**config.mk**
```make
export PLATFORM = asap7
export DESIGN_NAME = spi_flash_arbiter_flat
export DESIGN_NICKNAME = d
export VERILOG_FILES = /design/src/rtl/spi_flash_arbiter_if.sv /design/src/rtl/spi_flash_arbiter.sv /design/src/flat_wrapper.sv
export SDC_FILE = /design/constraint.sdc
export NUM_CORES = 1
export LEC_CHECK = 0
export BUFFER_PORTS_ARGS = -buffer_cell BUFx2_ASAP7_75t_R
export CAP_MARGIN = 20
export CELL_PAD_IN_SITES_DETAIL_PLACEMENT = 0
export CELL_PAD_IN_SITES_GLOBAL_PLACEMENT = 1
export CORE_ASPECT_RATIO = 2
export CORE_UTILIZATION = 40
export CORNER = TC
export CTS_BUF_LIST = BUFx16f_ASAP7_75t_R
export DETAILED_ROUTE_END_ITERATION = 8
export PLACE_DENSITY = 0.82
export SYNTH_ARGS = -nofsm -noshare
export SYNTH_HDL_FRONTEND = slang
export SYNTH_SLANG_ARGS = --single-unit
```
**constraint.sdc**
```tcl
# times in ps, capacitances in fF
create_clock -name sysclk -period 400 [get_ports sysclk]
set_input_delay 40 -clock sysclk [delete_from_list [all_inputs] [get_ports sysclk]]
set_output_delay 40 -clock sysclk [all_outputs]
set_load 2 [all_outputs]
```
**src/rtl/spi_flash_arbiter_if.sv**
```systemverilog
// SPI bus bundle between the two SPI masters, the shared flash and the arbiter.
// The master modport is the board side (masters plus flash). The slave modport is the arbiter.
interface spi_flash_arbiter_if;
    logic dsp_cs_INV;
    logic dsp_clk;
    logic dsp_mosi;
    logic dsp_miso;
    logic cpu_cs_INV;
    logic cpu_clk;
    logic cpu_mosi;
    logic cpu_miso;
    logic flash_cs_INV;
    logic flash_clk;
    logic flash_mosi;
    logic flash_miso;

    modport master (
        output dsp_cs_INV, dsp_clk, dsp_mosi,
        input  dsp_miso,
        output cpu_cs_INV, cpu_clk, cpu_mosi,
        input  cpu_miso,
        input  flash_cs_INV, flash_clk, flash_mosi,
        output flash_miso
    );

    modport slave (
        input  dsp_cs_INV, dsp_clk, dsp_mosi,
        output dsp_miso,
        input  cpu_cs_INV, cpu_clk, cpu_mosi,
        output cpu_miso,
        output flash_cs_INV, flash_clk, flash_mosi,
        input  flash_miso
    );
endinterface

```
**src/rtl/spi_flash_arbiter.sv**
```systemverilog
// Shares the SPI boot/config flash between the DSP and CPU SPI masters.
// One owner at a time. The owner's raw SCLK/MOSI/CS pass straight through to the flash.
// Ownership is decided on synchronised chip selects, and a guard gap keeps the flash
// deselected between owners.
module spi_flash_arbiter #(
    parameter int unsigned SYNC_STAGES   = 2,
    parameter int unsigned GUARD_CYCLES  = 4,
    parameter int unsigned TIMEOUT_WIDTH = 20,
    parameter int unsigned PRIORITY      = 0
) (
    input  logic                      sysclk,
    input  logic                      reset,
    input  logic                      enable,
    spi_flash_arbiter_if.slave        bus,
    output logic [1:0]                grant,
    output logic                      collision,
    output logic                      timeout,
    output logic [7:0]                collision_count
);

    localparam int unsigned GUARD_W = $clog2(GUARD_CYCLES + 1);
    localparam logic [TIMEOUT_WIDTH-1:0] OWN_ONES = '1;
    // The counter clears on grant. Reaching ONES-1 therefore means the owner has held the flash for 2**W-1 cycles.
    localparam logic [TIMEOUT_WIDTH-1:0] OWN_LAST = OWN_ONES - TIMEOUT_WIDTH'(1);
    localparam logic DSP_WINS = (PRIORITY == 0);

    typedef enum logic [1:0] {
        IDLE,
        OWN_DSP,
        OWN_CPU,
        GUARD
    } state_t;

    state_t                   state;
    logic [SYNC_STAGES-1:0]   dsp_sync;
    logic [SYNC_STAGES-1:0]   cpu_sync;
    logic                     req_dsp;
    logic                     req_cpu;
    logic                     req_dsp_q;
    logic                     req_cpu_q;
    logic                     rise_dsp;
    logic                     rise_cpu;
    logic                     denied_dsp;
    logic                     denied_cpu;
    logic                     elig_dsp;
    logic                     elig_cpu;
    logic [TIMEOUT_WIDTH-1:0] own_cnt;
    logic [GUARD_W-1:0]       guard_cnt;
    logic                     to_dsp;
    logic                     to_cpu;
    logic                     deny_dsp_set;
    logic                     deny_cpu_set;
    logic                     coll_set;

    // Bring both chip selects into the sysclk domain; flops idle high (deselected).
    always_ff @(posedge sysclk) begin
        if (reset) begin
            dsp_sync <= '1;
            cpu_sync <= '1;
        end else begin
            dsp_sync <= {dsp_sync[SYNC_STAGES-2:0], bus.dsp_cs_INV};
            cpu_sync <= {cpu_sync[SYNC_STAGES-2:0], bus.cpu_cs_INV};
        end
    end

    assign req_dsp  = ~dsp_sync[SYNC_STAGES-1];
    assign req_cpu  = ~cpu_sync[SYNC_STAGES-1];
    assign rise_dsp = req_dsp & ~req_dsp_q;
    assign rise_cpu = req_cpu & ~req_cpu_q;
    assign elig_dsp = req_dsp & ~denied_dsp;
    assign elig_cpu = req_cpu & ~denied_cpu;
    assign to_dsp   = enable && (state == OWN_DSP) && req_dsp && (own_cnt == OWN_LAST);
    assign to_cpu   = enable && (state == OWN_CPU) && req_cpu && (own_cnt == OWN_LAST);

    // Work out who gets denied this cycle and whether that counts as a collision.
    always_comb begin
        deny_dsp_set = 1'b0;
        deny_cpu_set = 1'b0;
        coll_set     = 1'b0;
        if (!enable) begin
            deny_dsp_set = req_dsp;
            deny_cpu_set = req_cpu;
        end else begin
            if (state != IDLE) begin
                if (rise_dsp) begin
                    deny_dsp_set = 1'b1;
                    coll_set     = 1'b1;
                end
                if (rise_cpu) begin
                    deny_cpu_set = 1'b1;
                    coll_set     = 1'b1;
                end
            end else if (elig_dsp && elig_cpu) begin
                coll_set = 1'b1;
                if (DSP_WINS) begin
                    deny_cpu_set = 1'b1;
                end else begin
                    deny_dsp_set = 1'b1;
                end
            end
            if (to_dsp) begin
                deny_dsp_set = 1'b1;
            end
            if (to_cpu) begin
                deny_cpu_set = 1'b1;
            end
        end
    end

    // Ownership FSM with registered grant, pulses, deny flags and collision counter.
    always_ff @(posedge sysclk) begin
        if (reset) begin
            state           <= IDLE;
            grant           <= 2'b00;
            own_cnt         <= '0;
            guard_cnt       <= '0;
            req_dsp_q       <= 1'b0;
            req_cpu_q       <= 1'b0;
            denied_dsp      <= 1'b0;
            denied_cpu      <= 1'b0;
            collision       <= 1'b0;
            timeout         <= 1'b0;
            collision_count <= '0;
        end else begin
            req_dsp_q  <= req_dsp;
            req_cpu_q  <= req_cpu;
            // Deny flags clear whenever the request is low. They can only be set while it is high.
            denied_dsp <= req_dsp & (denied_dsp | deny_dsp_set);
            denied_cpu <= req_cpu & (denied_cpu | deny_cpu_set);
            collision  <= coll_set;
            timeout    <= to_dsp | to_cpu;
            if (coll_set && (collision_count != 8'hFF)) begin
                collision_count <= collision_count + 8'd1;
            end

            if (!enable) begin
                state     <= IDLE;
                grant     <= 2'b00;
                own_cnt   <= '0;
                guard_cnt <= '0;
            end else begin
                case (state)
                    IDLE: begin
                        own_cnt <= '0;
                        if (elig_dsp && (!elig_cpu || DSP_WINS)) begin
                            state <= OWN_DSP;
                            grant <= 2'b01;
                        end else if (elig_cpu) begin
                            state <= OWN_CPU;
                            grant <= 2'b10;
                        end
                    end
                    OWN_DSP: begin
                        if (!req_dsp || to_dsp) begin
                            state     <= GUARD;
                            grant     <= 2'b00;
                            guard_cnt <= GUARD_W'(GUARD_CYCLES);
                        end else begin
                            own_cnt <= own_cnt + TIMEOUT_WIDTH'(1);
                        end
                    end
                    OWN_CPU: begin
                        if (!req_cpu || to_cpu) begin
                            state     <= GUARD;
                            grant     <= 2'b00;
                            guard_cnt <= GUARD_W'(GUARD_CYCLES);
                        end else begin
                            own_cnt <= own_cnt + TIMEOUT_WIDTH'(1);
                        end
                    end
                    GUARD: begin
                        grant <= 2'b00;
                        if (guard_cnt <= GUARD_W'(1)) begin
                            state     <= IDLE;
                            guard_cnt <= '0;
                        end else begin
                            guard_cnt <= guard_cnt - GUARD_W'(1);
                        end
                    end
                    default: begin
                        state <= IDLE;
                        grant <= 2'b00;
                    end
                endcase
            end
        end
    end

    // Route the owner's SPI signals to the flash; parked values when nobody owns it.
    always_comb begin
        bus.flash_cs_INV = 1'b1;
        bus.flash_clk    = 1'b0;
        bus.flash_mosi   = 1'b0;
        bus.dsp_miso     = 1'b1;
        bus.cpu_miso     = 1'b1;
        if (grant[0]) begin
            bus.flash_cs_INV = bus.dsp_cs_INV;
            bus.flash_clk    = bus.dsp_clk;
            bus.flash_mosi   = bus.dsp_mosi;
            bus.dsp_miso     = bus.flash_miso;
        end else if (grant[1]) begin
            bus.flash_cs_INV = bus.cpu_cs_INV;
            bus.flash_clk    = bus.cpu_clk;
            bus.flash_mosi   = bus.cpu_mosi;
            bus.cpu_miso     = bus.flash_miso;
        end
    end

endmodule
```
**src/flat_wrapper.sv**
```systemverilog
// flat-port wrapper written by rule: the top's interface ports become plain ports
module spi_flash_arbiter_flat 
#(
    parameter int unsigned SYNC_STAGES   = 2,
    parameter int unsigned GUARD_CYCLES  = 4,
    parameter int unsigned TIMEOUT_WIDTH = 20,
    parameter int unsigned PRIORITY      = 0
)
  (sysclk, reset, enable, grant, collision, timeout, collision_count, bus_dsp_cs_INV, bus_dsp_clk, bus_dsp_mosi, bus_dsp_miso, bus_cpu_cs_INV, bus_cpu_clk, bus_cpu_mosi, bus_cpu_miso, bus_flash_cs_INV, bus_flash_clk, bus_flash_mosi, bus_flash_miso);
  spi_flash_arbiter_if bus_i ();
  input  logic sysclk;
  input  logic reset;
  input  logic enable;
  output logic [1:0] grant;
  output logic collision;
  output logic timeout;
  output logic [7:0] collision_count;
  input wire logic [$bits(bus_i.dsp_cs_INV)-1:0] bus_dsp_cs_INV;
  input wire logic [$bits(bus_i.dsp_clk)-1:0] bus_dsp_clk;
  input wire logic [$bits(bus_i.dsp_mosi)-1:0] bus_dsp_mosi;
  output wire logic [$bits(bus_i.dsp_miso)-1:0] bus_dsp_miso;
  input wire logic [$bits(bus_i.cpu_cs_INV)-1:0] bus_cpu_cs_INV;
  input wire logic [$bits(bus_i.cpu_clk)-1:0] bus_cpu_clk;
  input wire logic [$bits(bus_i.cpu_mosi)-1:0] bus_cpu_mosi;
  output wire logic [$bits(bus_i.cpu_miso)-1:0] bus_cpu_miso;
  output wire logic [$bits(bus_i.flash_cs_INV)-1:0] bus_flash_cs_INV;
  output wire logic [$bits(bus_i.flash_clk)-1:0] bus_flash_clk;
  output wire logic [$bits(bus_i.flash_mosi)-1:0] bus_flash_mosi;
  input wire logic [$bits(bus_i.flash_miso)-1:0] bus_flash_miso;
  assign bus_i.dsp_cs_INV = bus_dsp_cs_INV;
  assign bus_i.dsp_clk = bus_dsp_clk;
  assign bus_i.dsp_mosi = bus_dsp_mosi;
  assign bus_dsp_miso = bus_i.dsp_miso;
  assign bus_i.cpu_cs_INV = bus_cpu_cs_INV;
  assign bus_i.cpu_clk = bus_cpu_clk;
  assign bus_i.cpu_mosi = bus_cpu_mosi;
  assign bus_cpu_miso = bus_i.cpu_miso;
  assign bus_flash_cs_INV = bus_i.flash_cs_INV;
  assign bus_flash_clk = bus_i.flash_clk;
  assign bus_flash_mosi = bus_i.flash_mosi;
  assign bus_i.flash_miso = bus_flash_miso;
  spi_flash_arbiter #(.SYNC_STAGES(SYNC_STAGES), .GUARD_CYCLES(GUARD_CYCLES), .TIMEOUT_WIDTH(TIMEOUT_WIDTH), .PRIORITY(PRIORITY)) u_core (.sysclk(sysclk), .reset(reset), .enable(enable), .bus(bus_i), .grant(grant), .collision(collision), .timeout(timeout), .collision_count(collision_count));
endmodule
```
==> metrics.txt, run 1 <==
Worst Setup Path Type flip-flop to flip-flop; Routed WL per cell 1.74 um; Worst setup EP type flip-flop; most frequent cells in the layout 45 x DFFHQNx1, 41 x INVx1, 26 x BUFx2, 20 x AO21x1, 16 x OR3x1; Area contributors post-synth DFFHQNx1 39%, INVx1 5.4%, AO21x1 5.3%, OR3x1 4.2%, OA21x2 4.0%; Cell Rows 47; Post-CTS Setup Bufs 0; # fillers 443; Die Span X 8.45 um; largest family of logic cells by synthesized area simple AND/OR/NAND/NOR gates; Simple-Gate Fraction of Synth Area 29.1%; Final Routed Wirelength a little under 700 um; cts bufs inserted 5; max-cap check violation count 0; Root Buffer BUFx16f; Starting Density 41.1%; post-synthesis xor/xnor area fraction 0.964%; top-area cell type share of the netlist area 39.4%; status finished clean; vias in the first global route 2,393; global route overflow 0; vias post-DR 2,421; CP cell instances OR4x1 -> OR5x1 -> NOR3x1 -> OA21x2 -> AO21x2 -> AO32x2; final worst-path setup slack 45.9 ps; antenna cell count 0; worst-path fanout max 22; cell taking the most area after synthesis DFFHQNx1; via/cell ratio 6.19; DIE AREA between 100 and 150 um2; drt first pass iters 4; Global Route Usage Sum 7.04%; setup TNS 0 ps; post-synthesis compound-gate area fraction 23.0%; Crit-path slowest cell OA21x2; CORE AREA 80.9 um2; worst rel slew slack 62.5%; CTS max path bufs 2; Synth Area per Inst 0.124 um2; CP top delay family simple AND/OR/NAND/NOR gates; Layout Skew 3.17 ps; Max Transition Viols Final 0; Area growth syn-to-layout 17.7%; CTS tree done; adder-cell share of the synthesized area 0%; clock latency reported for the late side of the worst-skew pair 42 ps; Worst setup SP type flip-flop; min Tclk post-route 354 ps; H-tree levels 2; final setup violating endpoints 0; clock sinks 45; power density over cell area between 7000 and 8000 nW/um2; Synth Cell Area 33.3 um2; cts hold-fix bufs 0; DRC Markers 0; FF+latch count, synth 45; wire length on M4 ~26 um; WP buf/inv 0; worst slack, placed approximately 44 ps; # nets final 306; post_cts resized 0; Hold Path Class input pin to flip-flop; first-pass GRT wire length 1090 um; Reg clk slew, reported paths 11 ps; remaining antenna violation count 0; Routability Congestion about 0.52; Fin. Hold Viols 0; Lkg Pwr 35.9 nW; routed length on M3 419 um; Synth cell types 34; Async SR Flop Fraction 0%; syn nets 279; Slew @ Worst Pin 120 ps; final worst path period share 88.5%; wl on M2 206 um; Main synth FF type DFFHQNx1; ratio of cells with drive above 1 in the final layout between 30% and 40%; Seq/Total Area, Yosys 39.4%; worst path required time 428 ps; io pins 27; yosys warns 1; crit path DAT 383 ps; largest net degree at the start of global routing 28; CP max stage delay 68 ps; RSZ-0062 raised after global routing no; PortBufs 26; Die H 14.9 um; fmax 2820 MHz; DR iter-0 viols 46; Final HPWL DP ~540 um; maximum vdd drop 2.17 mV; cell count after synthesis 269; most common cell after layout, fill and taps aside DFFHQNx1
[cells by family (layout without fill, tap and decap cells)]
kind of cell / count (synthesis) / count (layout)
buf+inv: 49 / 77
simple gates: 103 / 103
xor+xnor: 2 / 2
flops: 45 / 45
compound gates: 70 / 70
[where the power goes]
group	total, mW	switching, mW	leakage, nW	internal (mW)
Combinational	0.0205	0.0117	23.3	0.00878
Sequential	0.138	0.00131	9.86	0.136
Clock	0.141	0.0528	2.71	0.0882
[sequential cells by signal, summed over array words and instances (netlist names)]
name,cells
u_core.denied_cpu,1
u_core.guard_cnt,3
u_core.req_dsp_q,1
u_core.own_cnt,20
u_core.cpu_sync,2
u_core.collision,1
u_core.grant,2
u_core.state,2
u_core.timeout,1
u_core.denied_dsp,1
u_core.collision_count,8
u_core.dsp_sync,2
u_core.req_cpu_q,1
[final cells by class]
| type | count | area, um2 | share of cell area [%] |
|---|---|---|---|
| repair buffers | 28 | 2.07 | 5.29 |
| flip-flops and latches | 45 | 13.1 | 33.5 |
| multi-input cells | 175 | 17.7 | 45.1 |
| well taps | 94 | 2.74 | 7.00 |
| clock buffers | 5 | 1.60 | 4.10 |
| inverters | 41 | 1.79 | 4.58 |
| clock inverters | 3 | 0.175 | 0.447 |
[per-layer routing]
metal	share of wire (%)	up-vias	track usage, %
M1	-	999	-
M2	30	1316	10.7
M3	61	75	17.7
M4	3.8	31	1.67
M5	4.4	0	3.25
M6	0	0	0
M7	0	-	0
[final timing paths]
path              slack (ps)                                     end                            start  cells after the start
hold reg to reg           47           u_core.cpu_sync[1]$_SDFF_PP1_    u_core.cpu_sync[0]$_SDFF_PP1_                      1
setup reg to reg          46          u_core.own_cnt[4]$_SDFFE_PP0P_  u_core.own_cnt[10]$_SDFFE_PP0P_                      6
setup / recovery          46          u_core.own_cnt[4]$_SDFFE_PP0P_  u_core.own_cnt[10]$_SDFFE_PP0P_                      6
hold / removal            21  u_core.collision_count[5]$_SDFFE_PP0P_                            reset                      2
[synth_stat cells (2+ instances only)]
library cell   n
DFFHQNx1      45
INVx1         41
AO21x1        20
OR3x1         16
AND3x1        15
OA21x2        13
AND2x2        12
OR2x2         12
OR4x1         11
NOR2x1        10
OAI21x1       10
NAND2x1        8
AND4x1         6
AO32x1         6
BUFx2          6
AOI21x1        5
AND3x2         4
OR5x1          4
AO21x2         3
AO32x2         3
OA211x2        3
AO22x1         2
AOI22x1        2
NOR3x1         2
[metrics by stage]
stage                     util, %  area [um2]  cells  hold WS [ps]  power (mW)
after floorplan                 -        33.3    269          35.7       0.158
after global placement       46.2        37.4    383          46.8       0.161
after detailed placement     46.2        37.4    383          47.2       0.161
after CTS                    48.4        39.2    391          20.5       0.300
after global routing         48.4        39.2    391          21.8       0.304
final                        48.4        39.2    391          21.0       0.299
No activity file was read; power rests on OpenSTA's default activity.
==> run 2: changes to the inputs <==
--- a/config.mk
+++ b/config.mk
@@ -9,7 +9,7 @@
 export CAP_MARGIN = 20
 export CELL_PAD_IN_SITES_DETAIL_PLACEMENT = 0
 export CELL_PAD_IN_SITES_GLOBAL_PLACEMENT = 1
-export CORE_ASPECT_RATIO = 2
+export CORE_ASPECT_RATIO = 0.9
 export CORE_UTILIZATION = 40
 export CORNER = TC
 export CTS_BUF_LIST = BUFx16f_ASAP7_75t_R
==> run 2 against run 1 <==
Against the previous run:
- final cell count decreased by 8.2%
- combinational power about the same
- final area shrank 1.6%
- register-to-register slack better by 2 ps
- power up 7.0%
==> metrics.txt, run 2 (synthesis gave the netlist of run 1 again) <==
R2R Path Start u_core.own_cnt[10]$_SDFFE_PP0P_; post_cts resized 0 (unchanged); maximum vdd drop 3.07 mV (+41%); Lkg Pwr 36.4 nW (+1.3%); hold path depth 2 (unchanged); DRC Markers 0 (unchanged); most frequent cells in the layout 45 x DFFHQNx1, 41 x INVx1, 26 x BUFx2, 20 x AO21x1, 16 x OR3x1; H-tree levels 2 (unchanged); Area growth syn-to-layout 15.9%; io pins 27 (unchanged); Final Routed Wirelength 614 um (-10%); Post-CTS Setup Bufs 0 (unchanged); worst path required time 430 ps (+2 ps); Core Util, Final 48.2% (-0.24 points); Slew @ Worst Pin 119 ps (-0.664 ps); via/cell ratio 6.73 (+8.7%); Largest regs u_core.own_cnt x20, u_core.collision_count x8, u_core.guard_cnt x3; cts bufs inserted 5 (unchanged); Final HPWL DP 451 um (-16%); clock latency reported for the late side of the worst-skew pair 42 ps (about the same); vias post-DR 2,417 (-0.17%); first-pass GRT wire length 1010 um (-7.6%); worst rel slew slack 62.7% (+0.21 points); status finished clean; CORE AREA 80.0 um2 (-1.1%); DIE AREA 124 um2 (-1.7%); max-cap check violation count 0 (unchanged); setup TNS 0 ps (unchanged); CTS tree done; Routability Congestion 0.535 (+2.9%); Worst setup EP type flip-flop; fmax 2840 MHz (+0.71%); ratio of cells with drive above 1 in the final layout 30.6% (unchanged); Max Transition Viols Final 0 (unchanged); RSZ-0062 raised after global routing no; Worst Setup Path Type flip-flop to flip-flop; most flop-heavy register u_core.own_cnt; remaining antenna violation count 0 (unchanged); min Tclk post-route 352 ps (-2.48 ps); Endpoint, Worst Hold u_core.collision_count[5]$_SDFFE_PP0P_; clock sinks 45 (unchanged); r2r endpoint u_core.own_cnt[18]$_SDFFE_PP0P_; R2R Setup Slk 48 ps (+2 ps); final setup violating endpoints 0 (unchanged); worst-path fanout max 22 (unchanged); Global Route Usage Sum 6.25% (-0.79 points); most common cell after layout, fill and taps aside DFFHQNx1; drt first pass iters 4 (unchanged); PortBufs 26 (unchanged); max reg flops 20 (unchanged); Cell Rows 31 (-34%); # nets final 306 (unchanged); Reg clk slew, reported paths 12 ps (about the same); global route overflow 0 (unchanged); Fin. Hold Viols 0 (unchanged); final worst path period share 87.9% (-0.62 points); Die Span X 11.6 um (+37%); # fillers 416 (-6.1%); DR iter-0 viols 63 (+37%); R2R cell count 6 (unchanged); largest net degree at the start of global routing 23 (-18%); Worst setup SP type flip-flop; WHS 20.6 ps (-0.381 ps); Root Buffer BUFx16f; antenna cell count 0 (unchanged); Die H 10.7 um (-28%); Hold Path Origin reset; Starting Density 41.6% (+0.44 points); crit path DAT 382 ps (about the same); Routed WL per cell 1.71 um (-1.9%); Hold Path Class input pin to flip-flop; power density over cell area 8300 nW/um2 (+8.7%); cts hold-fix bufs 0 (unchanged); vias in the first global route 2,200 (-8.1%); Layout Skew 3.30 ps (+0.127 ps); CTS max path bufs 2 (unchanged)
## run 2: cell type report
type	instances	area (um2)	share of cell area [%]
inverter	41	1.79	4.65
tap	62	1.81	4.69
timing repair buffer	28	2.07	5.37
sequential	45	13.1	34.0
multi-input combinational	175	17.7	45.8
clock inverter	2	0.175	0.454
clock buffer	6	1.92	4.99
## run 2: routing by layer
metal	GRT usage [%]	up-vias	wire, um
M7	0	-	0
M6	0	0	0
M5	2.09	0	19
M4	1.42	15	37
M3	11.3	98	280
M2	15.7	1305	276
M1	-	999	-
## run 2: power by group
| group | leakage, nW | switching, mW | internal, mW |
|---|---|---|---|
| clock network | 3.27 | 0.0562 | 0.106 |
| registers | 9.86 | 0.00132 | 0.136 |
| logic | 23.2 | 0.0116 | 0.00895 |
## run 2: how the worst max path moves through the flow
| stage | start | end |
|---|---|---|
| final | u_core.own_cnt[10]$_SDFFE_PP0P_ | u_core.own_cnt[18]$_SDFFE_PP0P_ |
| after global routing | u_core.own_cnt[10]$_SDFFE_PP0P_ | u_core.own_cnt[4]$_SDFFE_PP0P_ |
| after CTS | u_core.own_cnt[10]$_SDFFE_PP0P_ | u_core.own_cnt[4]$_SDFFE_PP0P_ |
| after detailed placement | u_core.own_cnt[10]$_SDFFE_PP0P_ | u_core.own_cnt[4]$_SDFFE_PP0P_ |
| after global placement | u_core.own_cnt[10]$_SDFFE_PP0P_ | u_core.own_cnt[4]$_SDFFE_PP0P_ |
| after floorplan | u_core.own_cnt[10]$_SDFFE_PP0P_ | u_core.own_cnt[4]$_SDFFE_PP0P_ |
## run 2: worst max-delay path: stages, from the launching register on
cell and delay (ps):
DFFHQNx1 65, OR4x1 46, OR5x1 62, NOR3x1 33
OA21x2 68, OA21x2 40, AO21x2 20
## run 2: per-stage QoR
stage	total power [mW]	setup WS (ps)	cell area, um2	instances
2_1_floorplan	0.158	84.3	33.3	269
3_3_place_gp	0.161	49.7	36.5	351
3_5_place_dp	0.161	46.2	36.5	351
4_1_cts	0.322	49.1	38.5	359
5_1_grt	0.327	40.2	38.5	359
6_report	0.320	48.4	38.5	359
==> run 3: changes to the inputs <==
--- a/config.mk
+++ b/config.mk
@@ -5,6 +5,7 @@
 export SDC_FILE = /design/constraint.sdc
 export NUM_CORES = 1
 export LEC_CHECK = 0
+export ABC_AREA = 1
 export BUFFER_PORTS_ARGS = -buffer_cell BUFx2_ASAP7_75t_R
 export CAP_MARGIN = 20
 export CELL_PAD_IN_SITES_DETAIL_PLACEMENT = 0
@@ -14,7 +15,7 @@
 export CORNER = TC
 export CTS_BUF_LIST = BUFx16f_ASAP7_75t_R
 export DETAILED_ROUTE_END_ITERATION = 8
-export PLACE_DENSITY = 0.82
+export PLACE_DENSITY = 0.81
 export SYNTH_ARGS = -nofsm -noshare
 export SYNTH_HDL_FRONTEND = slang
 export SYNTH_SLANG_ARGS = --single-unit
==> run 3 against run 2 <==
Against the previous run:
- sequential share of layout area down 6.1 points
- hold slack better by 0.47 ps
- final area up 22%
- sequential power about the same
- clock skew down 0.18 ps
- setup slack better by 36 ps
- synthesized cell count up 33%
- critical endpoint is now u_core.collision_count[4]$_SDFFE_PP0P_
- largest cell class unchanged
- largest power group unchanged
==> metrics.txt, run 3 <==
Area growth syn-to-layout 11.5%; Lkg Pwr 40.2 nW (+11%); Global Route Usage Sum 5.52% (-0.73 points); Async SR Flop Fraction 0% (unchanged); post_cts resized 0 (unchanged); Final HPWL DP 499 um (+11%); most common cell after layout, fill and taps aside NAND2x1; CP endpoint u_core.collision_count[4]$_SDFFE_PP0P_; power density over cell area 6510 nW/um2 (-22%); r2r endpoint u_core.collision_count[4]$_SDFFE_PP0P_; global route overflow 0 (unchanged); status finished clean; Main synth FF type DFFHQNx1; cell count after synthesis 358 (+33%); DR iter-0 viols 33 (-48%); Reg clk slew, reported paths 12 ps (about the same); Worst setup SP type flip-flop; Starting Density 41.5% (-0.069 points); Synth cell types 29 (-15%); Cell Rows 35 (+13%); maximum vdd drop 4.18 mV (+36%); final worst-path setup slack 84.6 ps (+36.3 ps); yosys warns 1 (unchanged); # nets final 392 (+28%); Root Buffer BUFx16f; Synth Area per Inst 0.118 um2 (-4.8%); Area contributors post-synth DFFHQNx1 31%, NAND2x1 12%, AOI21x1 11%, NOR2x1 10%, OAI21x1 6.6%; antenna cell count 0 (unchanged); crit path DAT 343 ps (-39 ps); worst path required time 428 ps (-3 ps); R2R Path Start u_core.state[1]$_SDFFE_PP0P_; worst rel slew slack 64.2% (+1.5 points); Final Power 306 uW (-4.4%); CORE AREA 102 um2 (+27%); remaining antenna violation count 0 (unchanged); vias in the first global route 2,581 (+17%); first-pass GRT wire length 1110 um (+10%); CTS tree done; Setup crit start u_core.state[1]$_SDFFE_PP0P_; RSZ-0062 raised after global routing no; Routability Congestion 0.511 (-4.4%); clock sinks 45 (unchanged); Post-Layout Inst Area 47.0 um2 (+22%); syn nets 368 (+32%); final worst path period share 78.8% (-9.1 points); Layout Skew 3.12 ps (-0.178 ps); worst-path fanout max 17 (-23%); cell taking the most area after synthesis DFFHQNx1; Placed Cells 445 (+27%); io pins 27 (unchanged); Hold Path Class input pin to flip-flop; Die H 11.7 um (+10%); fmax 3170 MHz (+12%); Simple-Gate Fraction of Synth Area 30.8% (+1.7 points); DIE AREA 151 um2 (+22%); min Tclk post-route 315 ps (-36.3 ps); most flop-heavy register u_core.own_cnt; Commonest cells post-synth 60 x NAND2x1, 55 x INVx1, 49 x NOR2x1, 45 x DFFHQNx1, 38 x AOI21x1; H-tree levels 2 (unchanged); Worst Setup Path Type flip-flop to flip-flop; top-count cell post-synth NAND2x1; Synth Cell Area 42.2 um2 (+27%); final setup violating endpoints 0 (unchanged); Final Routed Wirelength 664 um (+8.1%); via/cell ratio 5.96 (-11%); drt first pass iters 3 (-1); cts hold-fix bufs 0 (unchanged); Worst setup EP type flip-flop; largest family of logic cells by synthesized area simple AND/OR/NAND/NOR gates; Core Util, Final 46.3% (-1.9 points); Max Transition Viols Final 0 (unchanged); cts bufs inserted 5 (unchanged); ratio of cells with drive above 1 in the final layout 18.3% (-12 points); CTS max path bufs 2 (unchanged); Slew @ Worst Pin 115 ps (-4.80 ps); Post-CTS Setup Bufs 0 (unchanged); PortBufs 26 (unchanged); post-place instance area 45.2 um2 (+24%); Fin. Hold Viols 0 (unchanged); setup TNS 0 ps (unchanged); max-cap check violation count 0 (unchanged); clock latency reported for the late side of the worst-skew pair 41 ps (about the same); Layout Cells excl Fill 453 (+26%); post-synthesis compound-gate area fraction 23.5% (+0.47 points); Largest regs u_core.own_cnt x20, u_core.collision_count x8, u_core.guard_cnt x3; largest net degree at the start of global routing 21 (-8.7%); top-area cell type share of the netlist area 31.1% (-8.3 points); worst slack, placed 80.0 ps (+33.7 ps); max reg flops 20 (unchanged); post-synthesis xor/xnor area fraction 5.71% (+4.7 points); DRC Markers 0 (unchanged); FF+latch count, synth 45 (unchanged); Seq/Total Area, Yosys 31.1% (-8.3 points); Routed WL per cell 1.47 um (-14%); R2R cell count 7 (+1); adder-cell share of the synthesized area 0% (unchanged); vias post-DR 2,701 (+12%); most frequent cells in the layout 60 x NAND2x1, 56 x INVx1, 49 x NOR2x1, 45 x DFFHQNx1, 38 x AOI21x1; WHS 21.1 ps (+0.469 ps); R2R Setup Slk 85 ps (+36 ps); Die Span X 12.8 um (+10%)
run 3: kinds of logic (layout without fill, tap and decap cells):
family,Yosys count,count (layout)
AO/OA/AOI/OAI,87,87
AND/OR/NAND/NOR,141,141
XOR/XNOR,15,15
flip-flops,45,45
buffers and inverters,70,95
run 3: cell type report:
class / instances / area [um2]
multi-input cells: 243 / 25.3
fillers: 538 / 54.5
repair buffers: 29 / 2.22
inverters: 58 / 2.58
clock inverters: 3 / 0.175
clock buffers: 5 / 1.60
well taps: 70 / 2.04
flip-flops and latches: 45 / 13.1
run 3: worst min path at each step:
stage,endpoint,slack (ps),start,cells past startpoint
after floorplan,u_core.cpu_sync[1]$_SDFF_PP1_,46,u_core.cpu_sync[0]$_SDFF_PP1_,1
after global placement,u_core.dsp_sync[1]$_SDFF_PP1_,46,u_core.dsp_sync[0]$_SDFF_PP1_,1
after detailed placement,u_core.cpu_sync[1]$_SDFF_PP1_,47,u_core.cpu_sync[0]$_SDFF_PP1_,1
after CTS,u_core.cpu_sync[0]$_SDFF_PP1_,20,bus_cpu_cs_INV,3
after global routing,u_core.cpu_sync[0]$_SDFF_PP1_,21,bus_cpu_cs_INV,3
final,u_core.cpu_sync[0]$_SDFF_PP1_,21,bus_cpu_cs_INV,3
run 3: where the power goes:
| part | switching (mW) | internal (mW) |
|---|---|---|
| logic | 0.0184 | 0.00781 |
| clock network | 0.0534 | 0.0884 |
| registers | 0.00141 | 0.137 |
| total | 0.0732 | 0.233 |
run 3: routing by layer:
metal	vias up	share of wire (%)	wire length (um)	global-route usage, %
M1	1166	-	-	-
M2	1431	44	293	13.1
M3	91	47	312	10.7
M4	13	7.4	49	2.30
M5	0	1.1	7	0.748
M6	0	0	0	0
M7	-	0	0	0
run 3: critical path: stages, from the launching register on:
cell and delay [ps]:
DFFHQNx1 77, AND2x4 52, AO21x1 31, NAND2x1 20, AND2x4 28, NOR2x1 41
AO21x1 39, NOR2x1 10
